This design was run with a modified .lib file in place of the original IHP SG13G2 PDK's. Gate delays, capacitances and power were changed (see the excerpt below), so these are not the results of the original IHP SG13G2. The PDK's .lef, .gds and wire RC files are unchanged.

$ cat src/rtl/intc_pkg.sv
// Shared constants and types for the eight-source interrupt controller.
package intc_pkg;

  localparam int unsigned N_SRC = 8;
  localparam int unsigned IDW   = 3;

  typedef enum logic [1:0] {
    IDLE    = 2'd0,
    REQ     = 2'd1,
    SERVICE = 2'd2
  } intc_state_t;

  // Edge-history resets high so lines already asserted at reset release are ignored.
  localparam logic [N_SRC-1:0] MASK_RST = 8'hFF;
  localparam logic [N_SRC-1:0] PREV_RST = 8'hFF;

endpackage

$ cat src/rtl/intc_if.sv
// CPU/source-side signal bundle of the interrupt controller.
interface intc_if;

  logic [intc_pkg::N_SRC-1:0] irq_in;
  logic                       mask_we;
  logic [intc_pkg::N_SRC-1:0] mask_wdata;
  logic                       int_ack;
  logic                       eoi;
  logic                       int_req;
  logic [intc_pkg::IDW-1:0]   int_id;
  logic                       in_service;
  logic [intc_pkg::N_SRC-1:0] pending;
  logic [intc_pkg::N_SRC-1:0] mask;

  modport master (
    output irq_in, mask_we, mask_wdata, int_ack, eoi,
    input  int_req, int_id, in_service, pending, mask
  );

  modport slave (
    input  irq_in, mask_we, mask_wdata, int_ack, eoi,
    output int_req, int_id, in_service, pending, mask
  );

endinterface

$ cat src/rtl/prio_enc_v8.sv
// Lowest-set-bit priority encoder over 8 bits; all-zero gives idx=0, valid=0.
module prio_enc_v8
  import intc_pkg::*;
(
  input  logic [N_SRC-1:0] vec,
  output logic [IDW-1:0]   idx,
  output logic             valid
);

  // Scan high to low so the lowest set bit is the last assignment to win.
  always_comb begin
    idx   = '0;
    valid = |vec;
    for (int i = N_SRC - 1; i >= 0; i--) begin
      if (vec[i]) idx = IDW'(i);
    end
  end

endmodule

$ cat src/rtl/intc_8src.sv
// Eight-source edge-triggered interrupt controller with fixed priority and
// a request/ack/end-of-interrupt handshake, one interrupt in service at a time.
module intc_8src
  import intc_pkg::*;
(
  input  logic   clk,
  input  logic   rst_n,
  intc_if.slave  bus
);

  logic [N_SRC-1:0] prev_q;
  logic [N_SRC-1:0] pending_q;
  logic [N_SRC-1:0] mask_q;
  logic [N_SRC-1:0] irq_edge;
  logic [N_SRC-1:0] eligible;
  logic [N_SRC-1:0] pending_clr;
  logic [IDW-1:0]   sel;
  logic             valid;
  logic [IDW-1:0]   int_id_q;
  logic             int_req_q;
  logic             in_service_q;
  intc_state_t      state_q;

  assign irq_edge = bus.irq_in & ~prev_q;
  assign eligible = pending_q & ~mask_q;

  prio_enc_v8 u_prio (
    .vec   (eligible),
    .idx   (sel),
    .valid (valid)
  );

  // Acknowledge retires the presented source's pending bit.
  always_comb begin
    pending_clr = '0;
    if (state_q == REQ && bus.int_ack) pending_clr[int_id_q] = 1'b1;
  end

  always_ff @(posedge clk) begin
    if (!rst_n) begin
      prev_q       <= PREV_RST;
      pending_q    <= '0;
      mask_q       <= MASK_RST;
      state_q      <= IDLE;
      int_req_q    <= 1'b0;
      int_id_q     <= '0;
      in_service_q <= 1'b0;
    end else begin
      prev_q <= bus.irq_in;
      // A new edge in the clearing cycle keeps the bit set.
      pending_q <= (pending_q & ~pending_clr) | irq_edge;
      if (bus.mask_we) mask_q <= bus.mask_wdata;

      case (state_q)
        IDLE: begin
          if (valid) begin
            state_q   <= REQ;
            int_req_q <= 1'b1;
            int_id_q  <= sel;
          end
        end
        REQ: begin
          if (bus.int_ack) begin
            state_q      <= SERVICE;
            int_req_q    <= 1'b0;
            in_service_q <= 1'b1;
          end else if (!eligible[int_id_q]) begin
            state_q   <= IDLE;
            int_req_q <= 1'b0;
          end
        end
        SERVICE: begin
          if (bus.eoi) begin
            state_q      <= IDLE;
            in_service_q <= 1'b0;
          end
        end
        default: begin
          state_q      <= IDLE;
          int_req_q    <= 1'b0;
          in_service_q <= 1'b0;
        end
      endcase
    end
  end

  assign bus.int_req    = int_req_q;
  assign bus.int_id     = int_id_q;
  assign bus.in_service = in_service_q;
  assign bus.pending    = pending_q;
  assign bus.mask       = mask_q;

endmodule

$ cat src/flat_wrapper.sv
// flat-port wrapper written by rule: the top's interface ports become plain ports
module intc_8src_flat import intc_pkg::*;
  (clk, rst_n, bus_irq_in, bus_mask_we, bus_mask_wdata, bus_int_ack, bus_eoi, bus_int_req, bus_int_id, bus_in_service, bus_pending, bus_mask);
  intc_if bus_i ();
  input  logic clk;
  input  logic rst_n;
  input wire logic [$bits(bus_i.irq_in)-1:0] bus_irq_in;
  input wire logic [$bits(bus_i.mask_we)-1:0] bus_mask_we;
  input wire logic [$bits(bus_i.mask_wdata)-1:0] bus_mask_wdata;
  input wire logic [$bits(bus_i.int_ack)-1:0] bus_int_ack;
  input wire logic [$bits(bus_i.eoi)-1:0] bus_eoi;
  output wire logic [$bits(bus_i.int_req)-1:0] bus_int_req;
  output wire logic [$bits(bus_i.int_id)-1:0] bus_int_id;
  output wire logic [$bits(bus_i.in_service)-1:0] bus_in_service;
  output wire logic [$bits(bus_i.pending)-1:0] bus_pending;
  output wire logic [$bits(bus_i.mask)-1:0] bus_mask;
  assign bus_i.irq_in = bus_irq_in;
  assign bus_i.mask_we = bus_mask_we;
  assign bus_i.mask_wdata = bus_mask_wdata;
  assign bus_i.int_ack = bus_int_ack;
  assign bus_i.eoi = bus_eoi;
  assign bus_int_req = bus_i.int_req;
  assign bus_int_id = bus_i.int_id;
  assign bus_in_service = bus_i.in_service;
  assign bus_pending = bus_i.pending;
  assign bus_mask = bus_i.mask;
  intc_8src u_core (.clk(clk), .rst_n(rst_n), .bus(bus_i));
endmodule
$ cat config.mk
export PLATFORM = ihp-sg13g2
export DESIGN_NAME = intc_8src_flat
export DESIGN_NICKNAME = d
export VERILOG_FILES = /design/src/rtl/intc_pkg.sv /design/src/rtl/intc_if.sv /design/src/rtl/prio_enc_v8.sv /design/src/rtl/intc_8src.sv /design/src/flat_wrapper.sv
export SDC_FILE = /design/constraint.sdc
export NUM_CORES = 1
export LEC_CHECK = 0
export BUFFER_PORTS_ARGS = -buffer_cell sg13g2_buf_4
export CAP_MARGIN = 25
export CORE_UTILIZATION = 57
export CTS_CLUSTER_DIAMETER = 30
export DETAILED_ROUTE_END_ITERATION = 10
export LIB_FILES = /design/modified/sg13g2_stdcell_typ_1p20V_25C.lib
export PLACE_DENSITY = 0.88
export SETUP_SLACK_MARGIN = 0.2
export SYNTH_ARGS = -nofsm -noshare
export SYNTH_HDL_FRONTEND = slang
export SYNTH_SLANG_ARGS = --single-unit
$ cat constraint.sdc
create_clock -name clk -period 3.2 [get_ports clk]
set_clock_uncertainty 0.2 [all_clocks]
set_input_delay 0.64 -clock clk [delete_from_list [all_inputs] [get_ports clk]]
set_output_delay 0.64 -clock clk [all_outputs]
set_load 0.05 [all_outputs]
$ cat ihp-sg13g2_excerpts/config.mk
# Some lines of ihp-sg13g2/config.mk
# The design's config.mk overrides what is set with ?=.
export DONT_USE_CELLS += \
sg13g2_lgcp_1 \
sg13g2_sighold \
sg13g2_slgcp_1 \
sg13g2_dfrbp_2
export IO_PLACER_V ?= Metal2
export IO_PLACER_H ?= Metal3
export MIN_ROUTING_LAYER    ?= Metal2
export MAX_ROUTING_LAYER    ?= Metal5
$ cat ihp-sg13g2_excerpts/tech.lef
# Some lines of ihp-sg13g2/lef/sg13g2_tech.lef
LAYER Metal2
  TYPE ROUTING ;
  DIRECTION VERTICAL ;
  PITCH 0.48 ;
  WIDTH 0.20 ;
END Metal2
LAYER Metal3
  TYPE ROUTING ;
  DIRECTION HORIZONTAL ;
  PITCH 0.42 ;
  WIDTH 0.20 ;
END Metal3
LAYER Metal4
  TYPE ROUTING ;
  DIRECTION VERTICAL ;
  PITCH 0.48 ;
  WIDTH 0.20 ;
END Metal4
LAYER Metal5
  TYPE ROUTING ;
  DIRECTION HORIZONTAL ;
  PITCH 0.42 ;
  WIDTH 0.20 ;
END Metal5
# Some lines of ihp-sg13g2/lef/sg13g2_stdcell.lef
SITE CoreSite
  CLASS CORE ;
  SIZE 0.48 BY 3.78 ;
END CoreSite
$ cat ihp-sg13g2_excerpts/setRC.tcl
# Some lines of ihp-sg13g2/setRC.tcl
# kohm/um and pF/um, for estimates until the routed wires are extracted.
set_layer_rc -layer Metal2 -resistance 2.53519E-03 -capacitance 1.69121E-04
set_layer_rc -layer Metal3 -resistance 1.54329E-03 -capacitance 1.82832E-04
set_layer_rc -layer Metal4 -resistance 6.31424E-04 -capacitance 1.66454E-04
set_layer_rc -layer Metal5 -resistance 6.84051E-04 -capacitance 8.57431E-05
set_wire_rc -signal -resistance 2.07259E-03 -capacitance 1.73072E-04
set_wire_rc -clock -resistance 2.48603E-03 -capacitance 1.44812E-04
$ cat ihp-sg13g2_excerpts/modified/cells.lib
/* Modified .lib (not the original IHP SG13G2 values) */
/* Excerpt of the modified library that the flow read. It holds, for a selection of cell families,
   the type with the most instances after synthesis of the first run. Some cells of the worst setup
   path after synthesis of the first run are included. Some of that path's arcs have their delay
   table, with only the index points near the path's slews and loads. Of an arc's conditions, only
   those that set its delay on the path are kept. The other tables are samples, cut to their first
   index points. Everything else is left out. */
/* /design/modified/sg13g2_stdcell_typ_1p20V_25C.lib (modified) */
library (sg13g2_stdcell_typ_1p20V_25C) {
  delay_model : table_lookup;
  capacitive_load_unit (1,pf);
  leakage_power_unit : "1pW";
  time_unit : "1ns";
  voltage_unit : "1V";
  nom_voltage : 1.2;
  power_lut_template (POWER_7x7ds1) {
    variable_1 : input_transition_time;
    variable_2 : total_output_net_capacitance;
  }
  lu_table_template (TIMING_DELAY_7x7ds1) {
    variable_1 : input_net_transition;
    variable_2 : total_output_net_capacitance;
  }
  power_lut_template (passive_POWER_7x1ds1) {
    variable_1 : input_transition_time;
  }
  cell (sg13g2_a22oi_1) {
    area : 10.8486;
    cell_leakage_power : 63.8779;
    pin (Y) {
      direction : "output";
      function : "!((A1*A2)+(B1*B2))";
      max_capacitance : 0.3;
      timing () {
        related_pin : "B1";
        timing_sense : negative_unate;
        timing_type : combinational;
        when : "(A1 * !A2)";
        cell_rise (TIMING_DELAY_7x7ds1) {
          index_1 ("0.0186, 0.0966");
          index_2 ("0.001, 0.0234");
          values ( \
            "0.0461799, 0.153321", \
            "0.0709508, 0.182434" \
          );
        }
      }
    }
    pin (A1) {
      direction : "input";
      capacitance : 0.00251392;
    }
    pin (A2) {
      direction : "input";
      capacitance : 0.00250751;
    }
    pin (B1) {
      direction : "input";
      capacitance : 0.00246067;
    }
    pin (B2) {
      direction : "input";
      capacitance : 0.00244247;
    }
  }
  cell (sg13g2_and2_1) {
    area : 9.072;
    cell_leakage_power : 125.225;
    pin (X) {
      direction : "output";
      function : "(A*B)";
      max_capacitance : 0.3;
      timing () {
        related_pin : "A";
        timing_sense : positive_unate;
        timing_type : combinational;
        cell_rise (TIMING_DELAY_7x7ds1) {
          index_1 ("0.0186, 0.0966");
          index_2 ("0.001, 0.0234, 0.039");
          values ( \
            "0.0510491, 0.104013, 0.137664", \
            "0.0758351, 0.129549, 0.163141" \
          );
        }
      }
    }
    pin (A) {
      direction : "input";
      capacitance : 0.00190692;
    }
    pin (B) {
      direction : "input";
      capacitance : 0.00190209;
    }
  }
  cell (sg13g2_buf_1) {
    area : 7.2576;
    cell_leakage_power : 89.3568;
    pin (X) {
      direction : "output";
      function : "A";
      max_capacitance : 0.3;
      timing () {
        related_pin : "A";
        timing_sense : positive_unate;
        timing_type : combinational;
        cell_rise (TIMING_DELAY_7x7ds1) {
          index_1 ("0.0186, 0.0966, 0.174");
          index_2 ("0.001, 0.0234");
          values ( \
            "0.0442338, 0.10263", \
            "0.0738471, 0.132813", \
            "0.0923713, 0.151993" \
          );
        }
      }
    }
    pin (A) {
      direction : "input";
      capacitance : 0.00149384;
    }
  }
  cell (sg13g2_dfrbpq_1) {
    area : 48.9888;
    cell_leakage_power : 367.572;
    pin (Q) {
      direction : "output";
      function : "IQ";
      max_capacitance : 0.3;
      timing () {
        related_pin : "CLK";
        timing_sense : non_unate;
        timing_type : rising_edge;
        cell_rise (TIMING_DELAY_7x7ds1) {
          index_1 ("0.0186, 0.0966");
          index_2 ("0.001, 0.0234, 0.039");
          values ( \
            "0.148496, 0.210478, 0.251628", \
            "0.184189, 0.246717, 0.287977" \
          );
        }
      }
    }
    pin (CLK) {
      direction : "input";
      capacitance : 0.00227114;
      internal_power () {
        rise_power (passive_POWER_7x1ds1) {
          index_1 ("0.0186, 0.0966, 0.174");
          values ( \
            "0.0142504, 0.013752, 0.0137861" \
          );
        }
      }
    }
    pin (D) {
      direction : "input";
      capacitance : 0.00116409;
    }
    pin (RESET_B) {
      direction : "input";
      capacitance : 0.00417106;
    }
    ff (IQ,IQN) {
      clear : "RESET_B'";
      clocked_on : "CLK";
      next_state : "D";
    }
  }
  cell (sg13g2_inv_1) {
    area : 5.4432;
    cell_leakage_power : 31.5016;
    pin (Y) {
      direction : "output";
      function : "!(A)";
      max_capacitance : 0.3;
      timing () {
        related_pin : "A";
        timing_sense : negative_unate;
        timing_type : combinational;
        cell_rise (TIMING_DELAY_7x7ds1) {
          index_1 ("0.0186, 0.0966");
          index_2 ("0.001, 0.0234, 0.039");
          values ( \
            "0.0203591, 0.0840479, 0.126856", \
            "0.0394351, 0.126105, 0.170619" \
          );
        }
      }
    }
    pin (A) {
      direction : "input";
      capacitance : 0.00223661;
    }
  }
  cell (sg13g2_mux4_1) {
    area : 38.1024;
    cell_leakage_power : 418.478;
    pin (X) {
      direction : "output";
      function : "(A0*(!S0*!S1))+(A1*(S0*!S1))+(A2*(!S0*S1))+(A3*(S0*S1))";
      max_capacitance : 0.3;
      timing () {
        related_pin : "A0";
        timing_sense : positive_unate;
        timing_type : combinational;
        cell_rise (TIMING_DELAY_7x7ds1) {
          index_1 ("0.0186, 0.0966");
          index_2 ("0.001, 0.0234, 0.039");
          values ( \
            "0.158117, 0.249751, 0.301463", \
            "0.196013, 0.287802, 0.339534" \
          );
        }
      }
    }
    pin (A0) {
      direction : "input";
      capacitance : 0.00186421;
    }
    pin (A1) {
      direction : "input";
      capacitance : 0.00184903;
    }
    pin (A2) {
      direction : "input";
      capacitance : 0.0018633;
    }
    pin (A3) {
      direction : "input";
      capacitance : 0.00190468;
    }
    pin (S0) {
      direction : "input";
      capacitance : 0.00552668;
    }
    pin (S1) {
      direction : "input";
      capacitance : 0.00336209;
    }
  }
  cell (sg13g2_nand2b_1) {
    area : 9.072;
    cell_leakage_power : 61.7366;
    pin (Y) {
      direction : "output";
      function : "!(!A_N*B)";
      max_capacitance : 0.3;
      internal_power () {
        related_pin : "B";
        rise_power (POWER_7x7ds1) {
          index_1 ("0.0186, 0.0966");
          index_2 ("0.001, 0.0234, 0.039");
          values ( \
            "0.00258709, 0.00278098, 0.00274781", \
            "0.00240389, 0.00261395, 0.00264455" \
          );
        }
      }
    }
    pin (A_N) {
      direction : "input";
      capacitance : 0.00145742;
    }
    pin (B) {
      direction : "input";
      capacitance : 0.00196649;
    }
  }
  cell (sg13g2_nand3_1) {
    area : 9.072;
    pin (Y) {
      direction : "output";
      function : "!(A*B*C)";
      max_capacitance : 0.3;
      timing () {
        related_pin : "C";
        timing_sense : negative_unate;
        timing_type : combinational;
        cell_fall (TIMING_DELAY_7x7ds1) {
          index_1 ("0.0186, 0.0966, 0.174");
          index_2 ("0.001, 0.0234, 0.039");
          values ( \
            "0.0548651, 0.184812, 0.274025", \
            "0.0795772, 0.214812, 0.304503", \
            "0.0958934, 0.240176, 0.331048" \
          );
        }
      }
    }
    pin (A) {
      direction : "input";
      capacitance : 0.00187185;
    }
    pin (B) {
      direction : "input";
      capacitance : 0.00195617;
    }
    pin (C) {
      direction : "input";
      capacitance : 0.00193646;
    }
  }
  cell (sg13g2_nor2_1) {
    area : 7.2576;
    cell_leakage_power : 39.8033;
    pin (Y) {
      direction : "output";
      function : "!(A+B)";
      max_capacitance : 0.3;
      timing () {
        related_pin : "B";
        timing_sense : negative_unate;
        timing_type : combinational;
        cell_rise (TIMING_DELAY_7x7ds1) {
          index_1 ("0.0966, 0.174");
          index_2 ("0.001, 0.0234, 0.039");
          values ( \
            "0.0437387, 0.152391, 0.220036", \
            "0.0530057, 0.177337, 0.245947" \
          );
        }
        cell_fall (TIMING_DELAY_7x7ds1) {
          index_1 ("0.0186, 0.0966");
          index_2 ("0.001, 0.0234, 0.039");
          values ( \
            "0.016454, 0.0553055, 0.0811583", \
            "0.0323974, 0.0898357, 0.117893" \
          );
        }
      }
      internal_power () {
        related_pin : "B";
        rise_power (POWER_7x7ds1) {
          index_1 ("0.0186, 0.0966");
          index_2 ("0.001, 0.0234");
          values ( \
            "0.00285555, 0.00338965", \
            "0.00274891, 0.00306585" \
          );
        }
      }
    }
    pin (A) {
      direction : "input";
      capacitance : 0.00215888;
    }
    pin (B) {
      direction : "input";
      capacitance : 0.00207253;
    }
  }
  cell (sg13g2_o21ai_1) {
    area : 9.072;
    cell_leakage_power : 98.7792;
    pin (Y) {
      direction : "output";
      function : "!((A1+A2)*B1)";
      max_capacitance : 0.3;
      timing () {
        related_pin : "A1";
        timing_sense : negative_unate;
        timing_type : combinational;
        cell_rise (TIMING_DELAY_7x7ds1) {
          index_1 ("0.0186, 0.0966, 0.174");
          index_2 ("0.001, 0.0234");
          values ( \
            "0.0768677, 0.257171", \
            "0.109651, 0.294437", \
            "0.130967, 0.32633" \
          );
        }
      }
    }
    pin (A1) {
      direction : "input";
      capacitance : 0.00266352;
    }
    pin (A2) {
      direction : "input";
      capacitance : 0.00263907;
    }
    pin (B1) {
      direction : "input";
      capacitance : 0.00253561;
    }
  }
  cell (sg13g2_or2_1) {
    area : 9.072;
    cell_leakage_power : 48.2559;
    pin (X) {
      direction : "output";
      function : "(A+B)";
      max_capacitance : 0.3;
      timing () {
        related_pin : "A";
        timing_sense : positive_unate;
        timing_type : combinational;
        cell_rise (TIMING_DELAY_7x7ds1) {
          index_1 ("0.0186, 0.0966, 0.174");
          index_2 ("0.001, 0.0234");
          values ( \
            "0.0653854, 0.141916", \
            "0.108495, 0.185632", \
            "0.136297, 0.214442" \
          );
        }
      }
    }
    pin (A) {
      direction : "input";
      capacitance : 0.00244406;
    }
    pin (B) {
      direction : "input";
      capacitance : 0.00227415;
    }
  }
  cell (sg13g2_tiehi) {
    area : 7.2576;
    cell_leakage_power : 49.9368;
    pin (L_HI) {
      direction : "output";
      function : "1";
    }
  }
}
(results with the modified .lib)
* Word-level counts from Yosys, hierarchy flattened
Cells that the tools add are included.
** Word-level totals
- Bits in writable memories :: 0
- Logic and storage cells :: 57
- Bits in registers :: 31
- Latch bits :: 0
- Memory bits (read-only) :: 0
- Memories kept :: 0
** Cells by class
- Reductions and logical operators :: 8
- $lt $le $gt $ge :: 2
- Bitwise gates (word level) :: 9
- Add/sub/neg operators :: 0
- Multiplexer cells :: 25
- Eq/ne operators :: 6
- Divide/modulo/power cells :: 0
- Shifts and indexed selects :: 0
- Multipliers :: 0
** Operators by type and width (number)
- bitwise AND 8 bit :: 3
- two-way mux 3 bit :: 8
- inverter 8 bit :: 3
- AND reduction 3 bit :: 3
- two-way mux 2 bit :: 4
- two-way mux 8 bit :: 1
- bitwise OR 8 bit :: 1
- OR reduction 8 bit :: 1
- two-way mux 1 bit :: 7
- inequality test 2 bit (second input constant) :: 3
- case mux 1 bit (3 select lines) :: 2
- case mux 2 bit (3 select lines) :: 1
- less-than comparator 3 x 4 -> 1 bit (second input constant) :: 1
- binary-select mux 1 bit (select 3 bit) :: 1
- demux 1 bit (select 3 bit) :: 1
- >= comparator 3 x 1 -> 1 bit (second input constant) :: 1
- inequality test 3 bit (second input constant) :: 1
- equality test 2 x 1 -> 1 bit (second input constant) :: 1
- equality test 2 bit (second input constant) :: 1
- logical AND 1 bit :: 2
- logical NOT 2 bit :: 1
- inverter 1 bit :: 2
- AND reduction 2 bit :: 1

* Depth between registers and ports, before layout
Gate-level depths: netlist of the first run.
- Word-level depth :: 10
- Mapped depth :: 6
- Depth with buffers taken out :: 5

* Hierarchy
A second synthesis of the first run with hierarchy kept.
** Second synthesis, totals
- Cells, all modules :: 155
- Area total of the unflattened synthesis :: 2712.5 um^2
** Modules (own cells, without submodules)
- intc_8src :: instances 1, cells each 139, sequential area each 1518.7 um^2, area each 2569.2 um^2
- prio_enc_v8 :: instances 1, cells each 16, sequential area each 0.0 um^2, area each 143.3 um^2

* Least setup slack after synthesis of the first run
No wires, ideal clock.
- Path kind :: input port to flip-flop
- Start :: input bus_int_ack
- End :: register u_core.pending_q[6], in the netlist u_core.bus.pending[6]
- Setup slack :: 1.909 ns
- Data required time :: 2.888 ns
- Setup time :: 0.112 ns
- Buffers on the path :: 0
- Arrival :: 0.979 ns
- Stages on the path :: 5
- Path through :: nand3b_1 -> nor2_1 -> nand3_1 -> a22oi_1 -> nor2_1
** Between the ends
- Longest elaborated chain between the ends :: 5
** RTL lines
- from (decl) :: RTL line flat_wrapper.sv:10 : input wire logic [$bits(bus_i.int_ack)-1:0] bus_int_ack;
- logical AND 1 bit :: RTL line intc_8src.sv:36 : if (state_q == REQ && bus.int_ack) pending_clr[int_id_q] = 1'b1;
- two-way mux 8 bit :: RTL line intc_8src.sv:36
- inverter 8 bit :: RTL line intc_8src.sv:51 : pending_q <= (pending_q & ~pending_clr) | irq_edge;
- bitwise AND 8 bit :: RTL line intc_8src.sv:51
- bitwise OR 8 bit :: RTL line intc_8src.sv:51
- to (signal assigned) :: RTL line intc_8src.sv:51
- to (decl) :: RTL line intc_8src.sv:12 : logic [N_SRC-1:0] pending_q;
Every way passes these cells.
A chain may end at the register's enable or synchronous reset.

* Final worst setup path of the first run
- Start :: register u_core.int_id_q[2], in the netlist u_core.bus.int_id[2]
- End :: output bus_int_id[2]
** RTL lines
- from (decl) :: RTL line intc_8src.sv:19 : logic [IDW-1:0] int_id_q;
- from (signal assigned) :: RTL line intc_8src.sv:59 : int_id_q <= sel;
- to (decl) :: RTL line flat_wrapper.sv:13 : output wire logic [$bits(bus_i.int_id)-1:0] bus_int_id;
No word-level cell between the ends.

* The excerpt's cells in the synthesized netlist of the first run
** Instances and area
- dfrbpq_1 :: number 31, total area 1518.7 um^2
- nand2b_1 :: number 22, total area 199.6 um^2
- nor2_1 :: number 16, total area 116.1 um^2
- inv_1 :: number 12, total area 65.3 um^2
- nand3_1 :: number 10, total area 90.7 um^2
- a22oi_1 :: number 9, total area 97.6 um^2
- o21ai_1 :: number 6, total area 54.4 um^2
- buf_1 :: number 5, total area 36.3 um^2
- mux4_1 :: number 2, total area 76.2 um^2
- and2_1 :: number 1, total area 9.1 um^2
- or2_1 :: number 1, total area 9.1 um^2
- tiehi :: number 1, total area 7.3 um^2
- other types (8) :: number 44, total area 417.3 um^2
- total :: number 160, total area 2697.7 um^2

* Cell delays on the worst setup path before layout of the first run
No wires, ideal clock.
** Launch
- Path kind :: input port to flip-flop
- Arrival at the input port :: 0.6400 ns
** Arcs
- nand3b_1 :: pins B -> Y, transitions rise -> fall, input slew 0.0000 ns, fanout 4, output load 0.0090 pF, arc delay 0.0941 ns, arrival at the output 0.7341 ns
- nor2_1 :: pins B -> Y, transitions fall -> rise, input slew 0.0976 ns, fanout 4, output load 0.0077 pF, arc delay 0.0765 ns, arrival at the output 0.8106 ns
- nand3_1 :: pins C -> Y, transitions rise -> fall, input slew 0.0728 ns, fanout 1, output load 0.0024 pF, arc delay 0.0801 ns, arrival at the output 0.8907 ns
- a22oi_1 :: pins B1 -> Y, transitions fall -> rise, input slew 0.0528 ns, fanout 1, output load 0.0021 pF, arc delay 0.0625 ns, arrival at the output 0.9532 ns
- nor2_1 :: pins B -> Y, transitions rise -> fall, input slew 0.0614 ns, fanout 1, output load 0.0012 pF, arc delay 0.0256 ns, arrival at the output 0.9788 ns
** At the end point
- Arrival :: 0.9788 ns
- Data required time :: 2.8876 ns
- Setup slack :: 1.9088 ns

(results with the modified .lib)
==> flow_summary.ini, run 1 <==
[timing]
worst_pin_slew_ns = 0.151
drv_slew = 0
drv_fanout = 0
maxSlewHeadroom_pct = 94.0
final.min_clock_period_ns = 1.44
setup_violations = 0
setup_tns_ns = 0
final_hold_viol_count = 0
period_share_pct = 45.0
setup_ws_ns = 1.76
rsz0062_at_grt = false
fmax_mhz = 695

[logic_synthesis]
synth.top_cell.area_share_pct = 56.3
synth.yosys.warnings = 1
ys_seq_elements = 31
synthCells = 160
syn_avg_cell_area_sq_um = 16.9
yosys.area.top_type = dfrbpq_1
ys.flop_type = dfrbpq_1
yosysSeqAreaShare_pct = 56.3
synth_cell_types = 20
ys_top_cells_by_count = dfrbpq_1, nand2b_1, nand2_1
synth_area_sq_um = 2700
yosysMostFrequentCell = dfrbpq_1
ys_top_cells_by_area = dfrbpq_1, nand2b_1, nand2_1

[cts]
clk_pin_slew_ns = 0.04
postCtsSetupBuffers = 0
cts_buffer_depth = 2
cts-resized-gates = 0
ctsHoldBuffers = 0
cts_tree = built
root_buffer = buf_2
numCtsBuffers = 9
clkSinkCount = 31
cts-htree-levels = 3
clk_latency_ns = 0.19

[floorplanning]
fp.coreArea_sq_um = 4380
rows = 17
die_w_um = 104
io-pin-count = 42
die_area_sq_um = 10800
nWellTaps = 0
die_h_um = 104
initial_core_util_pct = 61.6

[cells_and_area]
fillers = 188
nNetsFinal = 263
diodes = 0
syn_to_final_growth_pct = 32.3
final_util_pct = 81.5
drive_above_1_share_pct = 21.2

[routing]
metal3_length_um = 2030
top_layer = Metal4
drt-total-wl_um = 5290
avgRoutedWirePerCell_um = 22.0
metal2_length_um = 3020
via_per_inst = 5.21
vias = 1255
drc = 0
drtPass1Iterations = 4
ant_nets = 0
initialDrtViolationCount = 110
wl_metal4_um = 242

[global_route]
antenna_found_initial = 0
track_usage_pct = 7.51
first_global_vias = 1307
grt_max_degree = 9
grt_pass1_wl_um = 8500
grt_overflow_total = 0

[critical_path]
required_ns = 2.36
worst-path-buf-inv = 1
path_delay_family = flip-flops
ff2ff_setup_slack_ns = 2.10
crit_path_max_incr_delay_ns = 0.26
critPathKind = register to output pin
cp.arrival_ns = 0.60
crit_path_end_kind = output pin
cp_max_fo = 8
worstSetupStartpointType = register
crit_path_top_delay_cell = dfrbpq_1
path_cells = buf_4

[run]
drv_cap = 0

[status]
status = finished, final reports clean

[placed_design]
dp_hpwl_um = 4300
pre_cts_ws_ns = 1.69
gp_congestion = 0.493
io_buffers = 41

[pwr]
pwr_density_cell_nw_per_um2 = 274
ir_worst_vdd_mv = 1.65
leakagePower_nw = 56.0

[hold_path]
hold_class = register to register
==> state kept, by name, indices dropped and copies added, names as in the netlist <==
name	flops
u_core.prev_q	8
u_core.bus.pending	8
u_core.state_q	2
u_core.bus.int_id	3
u_core.bus.int_req	1
u_core.bus.mask	8
u_core.bus.in_service	1
==> layer usage <==
layer   GRT usage [%]  up-vias
Metal5              0        -
Metal3           10.5       44
Metal4          0.226        0
Metal2           20.6      523
Metal1              -      688
==> through the flow <==
step           area, sq um  hold WS, ns  std cells  power (mW)
2_1_floorplan         2920       0.0613        190       0.781
3_3_place_gp          3470       0.0601        231       0.824
3_5_place_dp          3470       0.0630        231       0.828
4_1_cts               3570       0.0735        241       0.979
5_1_grt               3570       0.0929        241        1.01
6_report              3570       0.0734        241       0.976
==> kinds of logic after synthesis <==
group                  count (synthesis)  share of synthesized area [%]
AND/OR/NAND/NOR                       85                           26.7
flip-flops                            31                           56.3
AO/OA/AOI/OAI                         23                           8.46
buffers and inverters                 18                           5.45
multiplexers                           2                           2.82
other                                  1                          0.269
==> cell usage in the layout, fill, tap and decap left out <==
cell type  netlist  layout
buf_4            0      42
dfrbpq_1        31      31
tiehi            1      31
nand2b_1        22      22
nand2_1         18      18
nor2_1          16      16
inv_1           12      12
nand3_1         10      10
nor2b_1         10      10
a22oi_1          9       9
buf_2            0       9
a21oi_1          7       7
o21ai_1          6       6
buf_1            5       6
nor3_1           3       3
nand3b_1         2       2
nor4_1           2       2
mux4_1           2       2
or2_1            1       1
and2_1           1       1
a21o_1           1       1
==> report_power, final <==
group	switching [mW]	internal (mW)
Combinational	0.0567	0.0642
Sequential	0.00934	0.690
Clock	0.0766	0.0795
==> worst paths after layout <==
kind              cells after the start                              start                                to
setup / recovery                      1  u_core.bus.int_id[2]$_SDFFE_PN0P_                     bus_int_id[2]
hold / removal                        2   u_core.bus.pending[5]$_SDFF_PN0_  u_core.bus.pending[5]$_SDFF_PN0_
setup reg to reg                      4  u_core.bus.int_id[2]$_SDFFE_PN0P_   u_core.bus.int_req$_SDFFE_PN0P_
hold reg to reg                       2   u_core.bus.pending[5]$_SDFF_PN0_  u_core.bus.pending[5]$_SDFF_PN0_
==> final cells by class <==
type                    instances  area (sq um)  area share [%]
clock buffers                  10          96.2            2.69
inverters                      12          65.3            1.83
multi-input cells             110          1030            28.7
flip-flops and latches         31          1520            42.6
tie cells                      31           225            6.30
repair buffers                 47           639            17.9
Power figures use the tool's default switching activity.
==> inputs of run 2 (changes only) <==
- CORE_UTILIZATION: 57 -> 53
- PLACE_DENSITY: 0.88 -> 0.82
- clock period: 3.2 -> 1.43 ns (I/O delays scaled with it)
(results with the modified .lib)
==> run 2 against run 1 <==
Sequential cell count unchanged. Largest cell class unchanged. Register-to-register slack got worse by 1.8 ns. Critical path depth up 3. Critical endpoint is now u_core.bus.int_req$_SDFFE_PN0P_.
==> flow_summary.ini, run 2 (synthesized netlist as in run 1, its figures left out) <==
[status]
status = finished, final reports clean

[critical_path]
cp_max_fo = 8
path_delay_family = multiplexers
cp.arrival_ns = 0.97
worstSetupStartpointType = register
crit_path_end_kind = register
path_cells = mux4_1 > a22oi_1 > o21ai_1 > a21o_1
required_ns = 1.30
worst-path-buf-inv = 0
worstRegToRegCells = 4
crit_path_max_incr_delay_ns = 0.31
critPathKind = register to register
crit_path_top_delay_cell = mux4_1
path_depth = 4

[routing]
drc = 0
drt-total-wl_um = 5550
avgRoutedWirePerCell_um = 23.0
vias = 1299
drtPass1Iterations = 4
initialDrtViolationCount = 91
ant_nets = 0
via_per_inst = 5.39

[cts]
postCtsSetupBuffers = 0
clkSinkCount = 31
numCtsBuffers = 9
cts-resized-gates = 0
clk_latency_ns = 0.17
cts_buffer_depth = 2
clk_pin_slew_ns = 0.03
root_buffer = buf_4
cts_tree = built
ctsHoldBuffers = 0
cts-htree-levels = 3

[floorplanning]
die_area_sq_um = 11300
die_w_um = 106
rows = 18
io-pin-count = 42
initial_core_util_pct = 55.8
fp.coreArea_sq_um = 4830
die_h_um = 106
nWellTaps = 0

[pwr]
p_sw_share_pct = 13.9
leakagePower_nw = 77.2
clockPowerShare_pct = 20.7
pwr_density_cell_nw_per_um2 = 642
p_seq_share_pct = 67.7
switchingPower_mw = 0.324
p_int_mw = 2.00
combPwrFrac_pct = 11.6
ir_worst_vdd_mv = 5.40
total_power_mw = 2.32

[cells_and_area]
fin_cells = 241
final_common_cell = buf_4
drive_above_1_share_pct = 21.2
final_cell_area_sq_um = 3620
mostFrequentLayoutCells = buf_4, dfrbpq_1, tiehi
fillers = 228
diodes = 0
nNetsFinal = 263
syn_to_final_growth_pct = 34.1
final_util_pct = 74.8

[placed_design]
dp.cells = 231
io_buffers = 41
gp_congestion = 0.521
dpl-instance-area_sq_um = 3470
pre_cts_ws_ns = 0.332
dp_hpwl_um = 4540

[global_route]
grt_overflow_total = 0
grt_max_degree = 9
track_usage_pct = 7.49
first_global_vias = 1348
antenna_found_initial = 0
grt_pass1_wl_um = 8940

[timing]
setup_tns_ns = 0
drv_fanout = 0
fmax_mhz = 903
final.min_clock_period_ns = 1.11
rsz0062_at_grt = false
maxSlewHeadroom_pct = 94.1
hold_ws_ns = 0.0555
drv_slew = 0
worst_pin_slew_ns = 0.148
period_share_pct = 77.5
final_hold_viol_count = 0
setup_ws_ns = 0.322
setup_violations = 0

[hold_path]
holdPathStages = 2
hold_class = input port to register

[run]
drv_cap = 0
## run 2: cell count changes in the layout (fill, tap and decap cells not counted)
cell | before | now
buf_2 | 9 | 0
buf_4 | 42 | 51
## run 2: final timing paths
| path | slack [ns] | start | to |
|---|---|---|---|
| hold / removal | 0.06 | bus_irq_in[3] | u_core.prev_q[3]$_SDFF_PN1_ |
| setup reg to reg | 0.32 | u_core.bus.int_id[2]$_SDFFE_PN0P_ | u_core.bus.int_req$_SDFFE_PN0P_ |
| hold reg to reg | 0.07 | u_core.bus.int_req$_SDFFE_PN0P_ | u_core.bus.int_req$_SDFFE_PN0P_ |
| setup / recovery | 0.32 | u_core.bus.int_id[2]$_SDFFE_PN0P_ | u_core.bus.int_req$_SDFFE_PN0P_ |
## run 2: worst reg2reg max path, stage delays in order, from the launching register on
cell and delay [ns]:
dfrbpq_1 0.25, mux4_1 0.31, a22oi_1 0.08, o21ai_1 0.07, a21o_1 0.10
## run 2: final cells by class
| type | instances | area (sq um) | area share [%] |
|---|---|---|---|
| flip-flops and latches | 31 | 1520 | 42.0 |
| multi-input cells | 110 | 1030 | 28.3 |
| repair buffers | 47 | 639 | 17.7 |
| tie cells | 31 | 225 | 6.22 |
| clock buffers | 10 | 145 | 4.01 |
| inverters | 12 | 65.3 | 1.81 |
## run 2: metal layers
metal | GRT usage, % | routed length [um] | vias to the layer above
Metal2 | 20.2 | 3020 | 566
Metal3 | 10.7 | 2210 | 44
Metal4 | 0.174 | 323 | 0
Metal5 | 0 | 0 | -
Metal1 | - | - | 689
## run 2: power by group through the flow
stage,registers [mW],logic [mW],clock network [mW]
finish,1.57,0.270,0.480
global route,1.58,0.290,0.530
CTS,1.57,0.270,0.489
detailed placement,1.58,0.269,0
global placement,1.58,0.263,0
floorplan,1.64,0.112,0
